--- src/rtl/dma_sequencer.sv ---
// dma_sequencer: SDMAC channel bus-master sequencer. It arbitrates for the
// 68030 bus (_BR/_BG/_BGACK) and issues one longword cycle per FIFO entry.
// It keeps the address and word counters and raises TC/FLUSHED/ERR status.
// Ports: CLK, _RST (sync, active-low); strobes ST_DMA/SP_DMA/FLUSH/CLR_INT;
//   config DMADIR, INTENA, WTC_IN, ACR_IN; FIFO_FULL/FIFO_EMPTY; _BG,
//   BUS_FREE, CYC_DONE in. _BR, _BGACK, CYC_REQ, CYC_RW, ADDR_OUT, WTC_OUT,
//   FIFO_PUSH, FIFO_POP, ACTIVE, TC, FLUSHED, ERR, INT out.
// Option: define DMA_TIMEOUT_EN to abort a cycle that never sees CYC_DONE.
module dma_sequencer #(
  parameter int BURST_LEN      = 8,
  parameter int TIMEOUT_CYCLES = 255
) (
  input  logic        CLK,
  input  logic        _RST,
  input  logic        ST_DMA,
  input  logic        SP_DMA,
  input  logic        FLUSH,
  input  logic        CLR_INT,
  input  logic        DMADIR,
  input  logic        INTENA,
  input  logic [23:0] WTC_IN,
  input  logic [31:0] ACR_IN,
  input  logic        FIFO_FULL,
  input  logic        FIFO_EMPTY,
  input  logic        _BG,
  input  logic        BUS_FREE,
  input  logic        CYC_DONE,
  output logic        _BR,
  output logic        _BGACK,
  output logic        CYC_REQ,
  output logic        CYC_RW,
  output logic [31:0] ADDR_OUT,
  output logic [23:0] WTC_OUT,
  output logic        FIFO_PUSH,
  output logic        FIFO_POP,
  output logic        ACTIVE,
  output logic        TC,
  output logic        FLUSHED,
  output logic        ERR,
  output logic        INT
);

  typedef enum logic [2:0] {
    IDLE, ARM, REQ, OWN, XFER, NEXT, REL
  } state_t;

  localparam logic [7:0] BLEN = 8'(BURST_LEN);

  state_t      state, state_nx;
  logic [31:0] addr, addr_nx;
  logic [23:0] wtc, wtc_nx;
  logic [7:0]  burst, burst_nx;
  logic        dir, dir_nx;
  logic        active, active_nx;
  logic        br, br_nx;
  logic        bgack, bgack_nx;
  logic        cyc_req, cyc_req_nx;
  logic        push, push_nx;
  logic        pop, pop_nx;
  logic        tc, tc_nx;
  logic        flushed, flushed_nx;
  logic        stop_pend, stop_nx;
  logic        flush_pend, fpend_nx;
  logic        tc_set, fl_set;
  logic        stop, ready, limit;
  logic        timeout;

  always_ff @(posedge CLK) begin
    if (!_RST) begin
      state      <= IDLE;
      addr       <= '0;
      wtc        <= '0;
      burst      <= '0;
      dir        <= 1'b0;
      active     <= 1'b0;
      br         <= 1'b1;
      bgack      <= 1'b1;
      cyc_req    <= 1'b0;
      push       <= 1'b0;
      pop        <= 1'b0;
      tc         <= 1'b0;
      flushed    <= 1'b0;
      stop_pend  <= 1'b0;
      flush_pend <= 1'b0;
    end else begin
      state      <= state_nx;
      addr       <= addr_nx;
      wtc        <= wtc_nx;
      burst      <= burst_nx;
      dir        <= dir_nx;
      active     <= active_nx;
      br         <= br_nx;
      bgack      <= bgack_nx;
      cyc_req    <= cyc_req_nx;
      push       <= push_nx;
      pop        <= pop_nx;
      tc         <= tc_nx;
      flushed    <= flushed_nx;
      stop_pend  <= stop_nx;
      flush_pend <= fpend_nx;
    end
  end

  // Write direction drains either a full FIFO or, while a flush is
  // pending, whatever is left in it.
  assign ready = dir ? FIFO_EMPTY
                     : (FIFO_FULL | (flush_pend & ~FIFO_EMPTY));
  assign limit = dir ? FIFO_FULL : FIFO_EMPTY;
  assign stop  = stop_pend | SP_DMA;

  always_comb begin
    state_nx   = state;
    addr_nx    = addr;
    wtc_nx     = wtc;
    burst_nx   = burst;
    dir_nx     = dir;
    active_nx  = active;
    br_nx      = br;
    bgack_nx   = bgack;
    cyc_req_nx = cyc_req;
    push_nx    = 1'b0;
    pop_nx     = 1'b0;
    stop_nx    = stop_pend;
    fpend_nx   = flush_pend;
    tc_set     = 1'b0;
    fl_set     = 1'b0;
    case (state)
      IDLE: begin
        if (ST_DMA && !SP_DMA) begin
          addr_nx = {ACR_IN[31:2], 2'b00};
          wtc_nx  = WTC_IN;
          dir_nx  = DMADIR;
          if (WTC_IN == '0) begin
            tc_set = 1'b1;
          end else begin
            state_nx  = ARM;
            active_nx = 1'b1;
          end
        end
      end
      ARM: begin
        if (SP_DMA) begin
          state_nx  = IDLE;
          active_nx = 1'b0;
          fpend_nx  = 1'b0;
        end else if (ready) begin
          state_nx = REQ;
          br_nx    = 1'b0;
        end
      end
      REQ: begin
        if (SP_DMA) begin
          state_nx  = IDLE;
          br_nx     = 1'b1;
          active_nx = 1'b0;
          fpend_nx  = 1'b0;
        end else if (!_BG && BUS_FREE) begin
          state_nx = OWN;
          br_nx    = 1'b1;
          bgack_nx = 1'b0;
          burst_nx = '0;
        end
      end
      OWN: begin
        stop_nx    = stop;
        state_nx   = XFER;
        cyc_req_nx = 1'b1;
      end
      XFER: begin
        stop_nx = stop;
        if (CYC_DONE) begin
          cyc_req_nx = 1'b0;
          addr_nx    = addr + 32'd4;
          wtc_nx     = wtc - 24'd1;
          burst_nx   = burst + 8'd1;
          push_nx    = dir;
          pop_nx     = ~dir;
          state_nx   = NEXT;
        end else if (timeout) begin
          // Abandon the cycle and leave the bus as if stopped.
          cyc_req_nx = 1'b0;
          stop_nx    = 1'b1;
          bgack_nx   = 1'b1;
          state_nx   = REL;
        end
      end
      NEXT: begin
        stop_nx = stop;
        if (wtc == '0) begin
          tc_set   = 1'b1;
          bgack_nx = 1'b1;
          state_nx = REL;
        end else if (burst == BLEN || limit || stop) begin
          bgack_nx = 1'b1;
          state_nx = REL;
        end else begin
          cyc_req_nx = 1'b1;
          state_nx   = XFER;
        end
      end
      REL: begin
        if (wtc == '0 || stop) begin
          state_nx  = IDLE;
          active_nx = 1'b0;
          stop_nx   = 1'b0;
          fpend_nx  = 1'b0;
        end else begin
          state_nx = ARM;
        end
      end
      default: state_nx = IDLE;
    endcase
    if (flush_pend && FIFO_EMPTY &&
        (state == ARM || state == REL)) begin
      fl_set   = 1'b1;
      fpend_nx = 1'b0;
    end
    if (FLUSH) begin
      if (dir || !active) fl_set = 1'b1;
      else fpend_nx = 1'b1;
    end
    // A set event in the same cycle beats CLR_INT.
    tc_nx      = tc_set | (tc & ~CLR_INT);
    flushed_nx = fl_set | (flushed & ~CLR_INT);
  end

`ifdef DMA_TIMEOUT_EN
  localparam int TW = $clog2(TIMEOUT_CYCLES + 1);
  logic [TW-1:0] to_cnt;
  logic          err;

  always_ff @(posedge CLK) begin
    if (!_RST) begin
      to_cnt <= '0;
      err    <= 1'b0;
    end else begin
      if (!cyc_req || CYC_DONE) to_cnt <= '0;
      else to_cnt <= to_cnt + 1'b1;
      err <= timeout | (err & ~CLR_INT);
    end
  end

  assign timeout = cyc_req & ~CYC_DONE &
                   (to_cnt == TW'(TIMEOUT_CYCLES - 1));
  assign ERR = err;
`else
  assign timeout = 1'b0;
  assign ERR     = 1'b0;
`endif

  assign _BR       = br;
  assign _BGACK    = bgack;
  assign CYC_REQ   = cyc_req;
  assign CYC_RW    = dir;
  assign ADDR_OUT  = addr;
  assign WTC_OUT   = wtc;
  assign FIFO_PUSH = push;
  assign FIFO_POP  = pop;
  assign ACTIVE    = active;
  assign TC        = tc;
  assign FLUSHED   = flushed;
  assign INT       = tc & INTENA;

endmodule

--- config.mk ---
export PLATFORM = ihp-sg13g2
export DESIGN_NAME = dma_sequencer
export DESIGN_NICKNAME = d
export VERILOG_FILES = /design/src/rtl/dma_sequencer.sv
export SDC_FILE = /design/constraint.sdc
export NUM_CORES = 1
export LEC_CHECK = 0
export ABC_AREA = 1
export BUFFER_PORTS_ARGS = -buffer_cell sg13g2_buf_4
export CAP_MARGIN = 20
export CORE_ASPECT_RATIO = 1.2
export CORE_MARGIN = 24
export CORE_UTILIZATION = 55
export CTS_BUF_LIST = sg13g2_buf_2
export DETAILED_ROUTE_END_ITERATION = 10
export GPL_TIMING_DRIVEN = 1
export PLACE_DENSITY = 0.95
export SYNTH_ARGS = -nofsm -noshare
export SYNTH_HDL_FRONTEND = slang
export SYNTH_SLANG_ARGS = --single-unit
--- constraint.sdc ---
create_clock -name CLK -period 3.9 [get_ports CLK]
set_input_delay 0.78 -clock CLK [delete_from_list [all_inputs] [get_ports CLK]]
set_output_delay 0.78 -clock CLK [all_outputs]
set_load 0.05 [all_outputs]
==> flow_summary.json, run 1 <==
{
  "outcome": "finished, violations left",
  "violations": "max-fanout violations",
  "worstHoldStart": "burst[7]",
  "ctsHoldBuffers": 0,
  "wl_metal4_um": 1219,
  "worst_slack_ns": 0.9743,
  "yosysWarnings": 1,
  "hold_depth": 1,
  "r2r_start": "ADDR_OUT[3]",
  "skew_ns": 0.01629,
  "drc": 0,
  "p_sw_mw": 0.8766,
  "worst_pin_slew_ns": 0.3127,
  "cts_setup_buffers": 0,
  "die_width_um": 160.8,
  "htree_levels": 4,
  "fp-row-count": 35,
  "cts-resized-gates": 0,
  "drive_above_1_share_pct": 19.91,
  "dp_hpwl_um": 17370,
  "path_common_cell": "nor3_2",
  "grt_util_all_layers_pct": 9.388,
  "cts_tree": "built",
  "cp-end-kind": "flop",
  "ant_nets": 0,
  "worst_path_largest_cell_delay_ns": 0.31,
  "vdd_ir_drop_max_uv": 3155,
  "worstReg2RegEnd": "ADDR_OUT[30]",
  "maxSlewViolCount": 0,
  "hold_path_end": "burst[7]",
  "worstPathRequired_ns": 4.11,
  "core_mm2": 0.01492,
  "wl_metal3_um": 7791,
  "nFillCells": 685,
  "fin_nets": 916,
  "grt_pass1_wl_um": 31890,
  "routabilityCongestion": 0.5753,
  "cp_max_fo": 7,
  "numCtsBuffers": 17,
  "worstPathCellList": "nand2_2 -> nor3_2 -> nand4_1 -> nor3_2 -> nand4_1 -> nor3_2 -> nand4_1 -> nor3_2 -> nand4_1 -> nor3_2 -> nand2_2 -> nor2_1 -> nand3b_1 -> nand2b_2 -> a21oi_2",
  "seq_area_frac_synth_pct": 44.30,
  "clkSinkCount": 76,
  "avgSynthCellArea_um2": 13.75,
  "dr.pass1.iters": 5,
  "drt-initial-drc-count": 447,
  "tap_cells": 0,
  "post-place-ws_ns": 1.065,
  "clkPwrFrac_pct": 10.4,
  "power_frac_seq_pct": 52.3,
  "area_growth_pct": 31.84,
  "avgViaCountPerCell": 5.806,
  "ios": 136,
  "hp-class": "flop to flop",
  "wl_metal2_um": 11600,
  "grt_pass1_vias": 4714,
  "max_freq_ghz": 0.3418,
  "powerDensity_mw_per_mm2": 228.6,
  "final_common_cell": "buf_4",
  "synth.ff_latch_count": 76,
  "max_slew_margin_pct": 87.53,
  "rsz0062_at_grt": "false",
  "grt_antenna_before_repair": 0,
  "root_buffer": "buf_2",
  "cts_buffer_depth": 2,
  "synth_cells": 611,
  "dr.max_layer_used": "Metal4",
  "finalHoldViolCount": 0,
  "period_needed_ns": 2.926,
  "vias": 4929,
  "setup_tns_ns": 0,
  "setup_viol": 0,
  "grt_overflow": 0,
  "combPwrFrac_pct": 37.3,
  "cellLeakagePower_nw": 309.5,
  "grt_max_degree": 17,
  "ys_types": 30,
  "switching_share_pct": 34.61,
  "dieArea_mm2": 0.02950,
  "layout_common_cells": "130 x buf_4, 82 x inv_1, 80 x o21ai_1",
  "port_buffers": 130,
  "rr_worst_depth": 15,
  "max_cap_violations": 0,
  "arrival_ns": 3.13,
  "start_util_pct": 56.32,
  "min_period_over_period_pct": 75.02,
  "clk_latency_ns": 0.33,
  "diodes": 0,
  "reg2reg_slack_ns": 0.97,
  "postRouteWirelength_um": 20620,
  "cpMaxStageDelayCell": "nor3_2",
  "fp.dieH_um": 183.4,
  "drv_fanout": 1,
  "path_class": "flop to flop",
  "p_int_mw": 1.656,
  "clk_pin_slew_ns": 0.07,
  "hold_slack_ns": 0.2937,
  "synth_area_mm2": 0.008404,
  "wl_per_cell_um": 24.28,
  "critPathLaunchType": "flop"
}
-- sequential cells by signal, summed over array words and instances, names as in the netlist --
| signal | count |
|---|---|
| _BGACK | 1 |
| _BR | 1 |
| stop_pend | 1 |
| ACTIVE | 1 |
| FIFO_POP | 1 |
| burst | 8 |
| FIFO_PUSH | 1 |
| ADDR_OUT | 30 |
| FLUSHED | 1 |
| WTC_OUT | 24 |
| state | 3 |
| TC | 1 |
| flush_pend | 1 |
| CYC_RW | 1 |
| CYC_REQ | 1 |
-- per-layer routing --
layer	track usage (%)	vias up
Metal2	26.67	2183
Metal5	0	-
Metal4	0.2609	0
Metal3	12.37	225
Metal1	-	2521
-- how the worst max path moves through the flow --
| stage | startpoint | endpoint | slack, ns |
|---|---|---|---|
| 3_3_place_gp | ADDR_OUT[3] | ADDR_OUT[27] | 1.26 |
| 5_1_grt | WTC_OUT[0] | flush_pend | 0.71 |
| 2_1_floorplan | ADDR_OUT[3] | ADDR_OUT[30] | 1.40 |
| 3_5_place_dp | ADDR_OUT[3] | ADDR_OUT[30] | 1.06 |
| 6_report | ADDR_OUT[3] | ADDR_OUT[30] | 0.97 |
| 4_1_cts | ADDR_OUT[3] | ADDR_OUT[30] | 1.04 |
-- power by group through the flow --
| stage | logic [mW] | clock network [mW] | registers, mW |
|---|---|---|---|
| 2_1_floorplan | 0.426 | 0 | 1.52 |
| 3_3_place_gp | 0.905 | 0 | 1.34 |
| 3_5_place_dp | 0.942 | 0 | 1.34 |
| 4_1_cts | 0.946 | 0.268 | 1.32 |
| 5_1_grt | 1.03 | 0.296 | 1.34 |
| 6_report | 0.945 | 0.262 | 1.33 |
-- kinds of logic (layout without fill, tap and decap cells) --
kind of cell | Yosys count | in the layout | synth area share, %
buffers and inverters | 111 | 272 | 8.118
AO/OA/AOI/OAI | 199 | 199 | 23.73
XOR/XNOR | 10 | 10 | 1.727
flip-flops | 76 | 76 | 44.30
AND/OR/NAND/NOR | 213 | 213 | 21.96
other | 2 | 79 | 0.1727
-- layout make-up --
cell class | count | area (µm²) | share of cell area, %
clock inverter | 4 | 21.77 | 0.1965
multi-input combinational | 422 | 3984 | 35.96
sequential | 76 | 3723 | 33.60
tie | 79 | 573.4 | 5.174
inverter | 78 | 424.6 | 3.832
timing repair buffer | 173 | 2199 | 19.85
clock buffer | 17 | 154.2 | 1.392
-- cells in the mapped netlist, drive strengths merged --
| master | count | area share (%) |
|---|---|---|
| o21ai | 80 | 8.6 |
| a21oi | 79 | 8.7 |
| inv | 78 | 5.1 |
| dfrbpq | 76 | 44 |
| nand2 | 71 | 6.3 |
| nor2 | 49 | 4.5 |
| buf | 33 | 3.1 |
| nand3 | 27 | 2.9 |
| a221oi | 20 | 3.5 |
| nor3 | 19 | 2.6 |
| a21o | 18 | 2.7 |
| nand2b | 18 | 2.2 |
| nor2b | 8 | 0.86 |
| nor4 | 8 | 1.0 |
| xnor2 | 8 | 1.4 |
| nand4 | 6 | 0.78 |
| and2 | 5 | 0.54 |
| a22oi | 2 | 0.26 |
| xor2 | 2 | 0.35 |
| nand3b | 1 | 0.15 |
| or2 | 1 | 0.11 |
| tiehi | 1 | 0.086 |
| tielo | 1 | 0.086 |
-- per-stage QoR --
| step | utilization [%] | std cells | area, µm² | total power, mW |
|---|---|---|---|---|
| floorplan | - | 688 | 8963 | 1.948 |
| global placement | 73.07 | 828 | 10900 | 2.242 |
| detailed placement | 73.07 | 828 | 10900 | 2.287 |
| CTS | 74.25 | 849 | 11080 | 2.538 |
| global route | 74.25 | 849 | 11080 | 2.659 |
| finish | 74.25 | 849 | 11080 | 2.533 |
-- worst max-delay path: cells and delay by family (launching register included) --
family | cells | cell delay [ns]
flops | 1 | 0.23
compound gates | 1 | 0.06
simple gates | 14 | 2.52
No activity file was read; power rests on OpenSTA's default activity.
==> run 2, diff against run 1 <==
--- a/config.mk
+++ b/config.mk
@@ -5,7 +5,7 @@
 export SDC_FILE = /design/constraint.sdc
 export NUM_CORES = 1
 export LEC_CHECK = 0
-export ABC_AREA = 1
+export ABC_AREA = 0
 export BUFFER_PORTS_ARGS = -buffer_cell sg13g2_buf_4
 export CAP_MARGIN = 20
 export CORE_ASPECT_RATIO = 1.2
@@ -14,7 +14,7 @@
 export CTS_BUF_LIST = sg13g2_buf_2
 export DETAILED_ROUTE_END_ITERATION = 10
 export GPL_TIMING_DRIVEN = 1
-export PLACE_DENSITY = 0.95
+export PLACE_DENSITY = 0.94
 export SYNTH_ARGS = -nofsm -noshare
 export SYNTH_HDL_FRONTEND = slang
 export SYNTH_SLANG_ARGS = --single-unit
==> constraint.sdc (replaced) <==
create_clock -name CLK -period 2.9 [get_ports CLK]
set_input_delay 0.58 -clock CLK [delete_from_list [all_inputs] [get_ports CLK]]
set_output_delay 0.58 -clock CLK [all_outputs]
set_load 0.05 [all_outputs]
==> flow_summary.json, run 2 <==
{
  "outcome": "finished, violations left",
  "violations": "max-fanout violations",
  "routabilityCongestion": 0.5498,
  "hp-class": "flop to flop",
  "grt_antenna_before_repair": 0,
  "fp.dieH_um": 192.2,
  "ios": 136,
  "finalHoldViolCount": 0,
  "ctsHoldBuffers": 0,
  "dp.cells": 885,
  "rsz0062_at_grt": "false",
  "synthMuxAreaShare_pct": 2.665,
  "drive_above_1_share_pct": 17.33,
  "dp_hpwl_um": 20220,
  "grt_max_degree": 17,
  "synth_comb_area_leader": "simple AND/OR/NAND/NOR gates",
  "htree_levels": 4,
  "start_util_pct": 56.80,
  "yosys-top-cells-count": "83 x o21ai_1, 76 x dfrbpq_1, 61 x a21oi_1",
  "core_mm2": 0.01678,
  "drt-initial-drc-count": 551,
  "fin_cells": 906,
  "wl_metal3_um": 10380,
  "cts_setup_buffers": 0,
  "clkSinkCount": 76,
  "power_frac_seq_pct": 64.1,
  "diodes": 0,
  "cp-end-kind": "flop",
  "die_width_um": 168.2,
  "p_int_mw": 1.774,
  "postRouteWirelength_um": 24800,
  "worstPathRequired_ns": 3.11,
  "vias": 5887,
  "numCtsBuffers": 17,
  "synth_top_area_cell": "dfrbpq_1",
  "maxSlewViolCount": 0,
  "synth_top_area_share_pct": 39.06,
  "setup_tns_ns": 0,
  "yosysWarnings": 1,
  "yosys.area_share.xor_xnor_pct": 0.9136,
  "fin_nets": 973,
  "worstPathCellList": "nand4_1 -> nor4_1 -> buf_1 -> nand3_1 -> mux2_1 -> nor3_1",
  "cpLargestDelayFamily": "simple AND/OR/NAND/NOR gates",
  "vdd_ir_drop_max_uv": 4136,
  "port_buffers": 130,
  "fp-row-count": 37,
  "final_common_cell": "buf_4",
  "synthSimpleGateAreaFrac_pct": 30.47,
  "tap_cells": 0,
  "root_buffer": "buf_2",
  "avgViaCountPerCell": 6.498,
  "clkPwrFrac_pct": 15.4,
  "critPathLaunchType": "flop",
  "setup_viol": 0,
  "wl_per_cell_um": 27.37,
  "ys_types": 36,
  "wl_metal4_um": 1761,
  "min_period_over_period_pct": 65.29,
  "wl_metal2_um": 12560,
  "combPwrFrac_pct": 20.5,
  "clk_latency_ns": 0.35,
  "drv_fanout": 1,
  "grt_overflow": 0,
  "seq_area_frac_synth_pct": 39.06,
  "dieArea_mm2": 0.03233,
  "worst_pin_slew_ns": 0.5113,
  "avgSynthCellArea_um2": 14.04,
  "cts_tree": "built",
  "crit_buf_inv": 1,
  "largest_reg_flops": 30,
  "yosys.cell_count.top_type": "o21ai_1",
  "cts_buffer_depth": 2,
  "synth_area_mm2": 0.009533,
  "drc": 0,
  "path_class": "flop to flop",
  "ys.flop_type": "dfrbpq_1",
  "period_needed_ns": 1.894,
  "power_mw": 2.368,
  "cts-resized-gates": 0,
  "max_slew_margin_pct": 79.61,
  "switching_share_pct": 25.06,
  "cp_max_fo": 8,
  "final_util_pct": 71.83,
  "synth_cells": 679,
  "dr.pass1.iters": 7,
  "clk_pin_slew_ns": 0.07,
  "p_sw_mw": 0.5935,
  "grt_pass1_vias": 5553,
  "layout_common_cells": "130 x buf_4, 83 x o21ai_1, 76 x dfrbpq_1, 76 x tiehi, 61 x a21oi_1",
  "synth-compound-area-share_pct": 20.00,
  "powerDensity_mw_per_mm2": 196.5,
  "arrival_ns": 2.10,
  "cellLeakagePower_nw": 367.9,
  "max_freq_ghz": 0.5281,
  "synth.ff_latch_count": 76,
  "grt_pass1_wl_um": 38430,
  "cpMaxStageDelayCell": "nor4_1",
  "worst_path_largest_cell_delay_ns": 0.49,
  "synth_area_leaders": "dfrbpq_1 39%, o21ai_1 7.9%, a21oi_1 5.8%, nor2_1 4.5%, nand2_1 4.1%",
  "skew_ns": 0.01606,
  "max_cap_violations": 0,
  "grt_util_all_layers_pct": 10.35,
  "area_growth_pct": 26.46,
  "ant_nets": 0,
  "hold_slack_ns": 0.2842
}
==> run 2: logic make-up after synthesis <==
kind of cell | after synthesis
mux | 14
buf+inv | 81
other cells | 2
compound gates | 189
flops | 76
simple gates | 311
xor+xnor | 6
==> run 2: per-layer routing <==
layer   global-route usage, %  part of all wire [%]
Metal4                 0.7700                   7.1
Metal5                      0                  0.39
Metal2                  27.24                    51
Metal3                  14.94                    42
==> run 2: final timing paths <==
kind         cells after the start            to   startpoint  slack (ns)
max                              6  ADDR_OUT[22]  ADDR_OUT[2]        1.01
min                              1      FIFO_POP       CYC_RW        0.28
max reg2reg                      6  ADDR_OUT[22]  ADDR_OUT[2]        1.01
min reg2reg                      1      FIFO_POP       CYC_RW        0.28
==> run 2: worst reg2reg max path, stage by stage, from the launching register on <==
cell and delay [ns]:
dfrbpq_1 0.28, nand4_1 0.34, nor4_1 0.50, buf_1 0.25, nand3_1 0.15, mux2_1 0.16, nor3_1 0.09
==> run 2: final cells by class <==
type / count / area (µm²)
multi-input cells: 520 / 5153
fillers: 804 / 4728
flip-flops and latches: 76 / 3723
repair buffers: 188 / 2310
tie cells: 79 / 573.4
clock buffers: 17 / 154.2
inverters: 22 / 119.8
clock inverters: 4 / 21.77
==> run 2: power by group through the flow <==
| stage | clock network (mW) | logic (mW) | registers (mW) |
|---|---|---|---|
| floorplan | 0 | 0.220 | 1.62 |
| global placement | 0 | 0.466 | 1.54 |
| detailed placement | 0 | 0.477 | 1.54 |
| CTS | 0.372 | 0.479 | 1.52 |
| global route | 0.418 | 0.521 | 1.52 |
| finish | 0.365 | 0.485 | 1.52 |
==> run 2: through the flow <==
| step | cell area, µm² | setup WS, ns |
|---|---|---|
| CTS | 12050 | 1.015 |
| global placement | 11880 | 0.7993 |
| detailed placement | 11880 | 0.7657 |
| finish | 12050 | 1.007 |
| floorplan | 10090 | 1.382 |
| global route | 12050 | 0.8463 |
==> run 3, diff against run 2 <==
--- a/config.mk
+++ b/config.mk
@@ -5,7 +5,7 @@
 export SDC_FILE = /design/constraint.sdc
 export NUM_CORES = 1
 export LEC_CHECK = 0
-export ABC_AREA = 0
+export ABC_AREA = 1
 export BUFFER_PORTS_ARGS = -buffer_cell sg13g2_buf_4
 export CAP_MARGIN = 20
 export CORE_ASPECT_RATIO = 1.2
@@ -14,7 +14,7 @@
 export CTS_BUF_LIST = sg13g2_buf_2
 export DETAILED_ROUTE_END_ITERATION = 10
 export GPL_TIMING_DRIVEN = 1
-export PLACE_DENSITY = 0.94
+export PLACE_DENSITY = 0.95
 export SYNTH_ARGS = -nofsm -noshare
 export SYNTH_HDL_FRONTEND = slang
 export SYNTH_SLANG_ARGS = --single-unit
==> constraint.sdc (replaced) <==
create_clock -name CLK -period 1.75 [get_ports CLK]
set_input_delay 0.35 -clock CLK [delete_from_list [all_inputs] [get_ports CLK]]
set_output_delay 0.35 -clock CLK [all_outputs]
set_load 0.05 [all_outputs]
==> flow_summary.json, run 3 (synthesis gave the netlist of run 1 again) <==
{
  "p_int_mw": 4.074,
  "clkPwrFrac_pct": 11.9,
  "dp_hpwl_um": 19130,
  "grt_pass1_wl_um": 42020,
  "cts_buffer_depth": 2,
  "fp.dieH_um": 183.4,
  "worst_pin_slew_ns": 0.3051,
  "grt_pass1_vias": 5779,
  "path_class": "flop to flop",
  "drv_fanout": 1,
  "power_frac_seq_pct": 45.9,
  "largest_reg_flops": 30,
  "tap_cells": 0,
  "root_buffer": "buf_2",
  "place_area_mm2": 0.01146,
  "cp-end-kind": "flop",
  "grt_util_all_layers_pct": 12.69,
  "hold_path_end": "WTC_OUT[1]",
  "maxSlewViolCount": 0,
  "reg2reg_slack_ns": -0.60,
  "die_width_um": 160.8,
  "powerDensity_mw_per_mm2": 528.1,
  "drc": 0,
  "max_slew_margin_pct": 87.83,
  "area_growth_pct": 45.23,
  "grt_overflow": 0,
  "fp-row-count": 35,
  "arrival_ns": 2.58,
  "worstReg2RegEnd": "flush_pend",
  "grt_max_degree": 17,
  "finalHoldViolCount": 0,
  "worst_slack_ns": -0.5973,
  "ios": 136,
  "dr.pass1.iters": 5,
  "final_common_cell": "buf_4",
  "period_needed_ns": 2.347,
  "worstHoldStart": "_RST",
  "setup_tns_ns": -12.20,
  "cp_max_fo": 4,
  "core_mm2": 0.01492,
  "htree_levels": 4,
  "avgViaCountPerCell": 6.384,
  "port_buffers": 130,
  "start_util_pct": 56.32,
  "dp.cells": 887,
  "ant_nets": 0,
  "switching_share_pct": 36.79,
  "dieArea_mm2": 0.02950,
  "cts_tree": "built",
  "hold_depth": 3,
  "final_area_mm2": 0.01221,
  "drive_above_1_share_pct": 26.04,
  "hp-class": "input pin to flop",
  "r2r_start": "WTC_OUT[0]",
  "layout_common_cells": "134 x buf_4, 119 x buf_1, 80 x o21ai_1",
  "final_util_pct": 81.79,
  "outcome": "finished, violations left",
  "ctsHoldBuffers": 0,
  "clk_pin_slew_ns": 0.08,
  "drt-initial-drc-count": 739,
  "fin_nets": 1017,
  "p_sw_mw": 2.371,
  "clk_latency_ns": 0.36,
  "diodes": 0,
  "max_cap_violations": 0,
  "critPathLaunchType": "flop",
  "vdd_ir_drop_max_uv": 12980,
  "fin_cells": 960,
  "routabilityCongestion": 0.5605,
  "wl_per_cell_um": 29.06,
  "setup_viol": 33,
  "power_mw": 6.445,
  "min_period_over_period_pct": 134.1,
  "grt_antenna_before_repair": 0,
  "max_freq_ghz": 0.4260,
  "rr_worst_depth": 26,
  "postRouteWirelength_um": 27900,
  "clkSinkCount": 76,
  "vias": 6129,
  "skew_ns": 0.02446,
  "cellLeakagePower_nw": 269.7,
  "worstPathRequired_ns": 1.98,
  "violations": "max-fanout violations, negative setup slack",
  "combPwrFrac_pct": 42.2,
  "numCtsBuffers": 17,
  "rsz0062_at_grt": "true"
}
==> run 3: cell types whose count changed in the layout (fill, tap and decap cells not counted), moves of 16 or more <==
cell and delta:
buf_1 +62, inv_1 +50, and2_1 -31, buf_2 +26, nor2_1 -22, nand4_1 -16
==> run 3: how the worst max path moves through the flow <==
stage                           start      endpoint  cells past startpoint
after floorplan           ADDR_OUT[3]  ADDR_OUT[30]                     15
after global placement    ADDR_OUT[3]  ADDR_OUT[28]                     17
after detailed placement   WTC_OUT[2]    flush_pend                     25
after CTS                  WTC_OUT[0]    flush_pend                     25
after global routing       WTC_OUT[0]    flush_pend                     26
final                      WTC_OUT[0]    flush_pend                     26
==> run 3: area by class of cell <==
| type | count | area (µm²) |
|---|---|---|
| multi-input cells | 422 | 4137 |
| flip-flops and latches | 76 | 3736 |
| repair buffers | 274 | 3057 |
| fillers | 555 | 2718 |
| tie cells | 79 | 573.4 |
| inverters | 78 | 435.5 |
| clock buffers | 27 | 244.9 |
| clock inverters | 4 | 21.77 |
==> run 3: what timing repair did <==
action / CTS / global route
gates resized for setup: 21 / 22
pin swaps: 8 / 21
gates cloned: 0 / 0
setup buffers: 85 / 22
endpoints found under the setup margin: 25 / 42
==> run 3: metrics by stage <==
stage / hold WS [ns] / setup WS (ns)
6_report: 0.2035 / -0.5973
5_1_grt: 0.1425 / -0.7508
4_1_cts: 0.1834 / -0.3584
3_5_place_dp: 0.2857 / -0.3760
3_3_place_gp: 0.2757 / -0.2286
2_1_floorplan: 0.2618 / -0.6712
==> run 3: per-layer routing <==
metal | wire length, µm | global-route usage (%) | up-vias
Metal1 | - | - | 2749
Metal2 | 13620 | 34.67 | 2805
Metal3 | 9911 | 15.80 | 571
Metal4 | 4343 | 2.947 | 4
Metal5 | 25 | 0 | -
==> run 3: power groups by stage <==
stage / combinational [mW] / sequential [mW] / clock (mW)
6_report: 2.72 / 2.96 / 0.766
5_1_grt: 2.93 / 2.98 / 0.855
4_1_cts: 2.74 / 2.94 / 0.751
3_5_place_dp: 2.37 / 2.99 / 0
3_3_place_gp: 2.26 / 2.97 / 0
2_1_floorplan: 0.986 / 3.40 / 0
==> run 3: critical path, cell delays in order (launching register included) <==
cell and delay [ns]:
dfrbpq_2 0.21, nor3_2 0.13, nand2b_2 0.08, nor2_2 0.07
buf_1 0.09, nand2_2 0.07, nor2_2 0.08, nand2_2 0.06
nor2_2 0.07, nand2_2 0.07, nor2_2 0.08, nand2_2 0.07
nor2_2 0.07, nand2_2 0.07, nor2_2 0.08, nand2_2 0.06
nor2_2 0.08, nand2_2 0.07, nor2_2 0.08, nand2_2 0.08
nor2_2 0.07, nand3_1 0.09, buf_4 0.10, nand3_1 0.08
nand3_1 0.11, nand2_1 0.07, a21oi_2 0.05
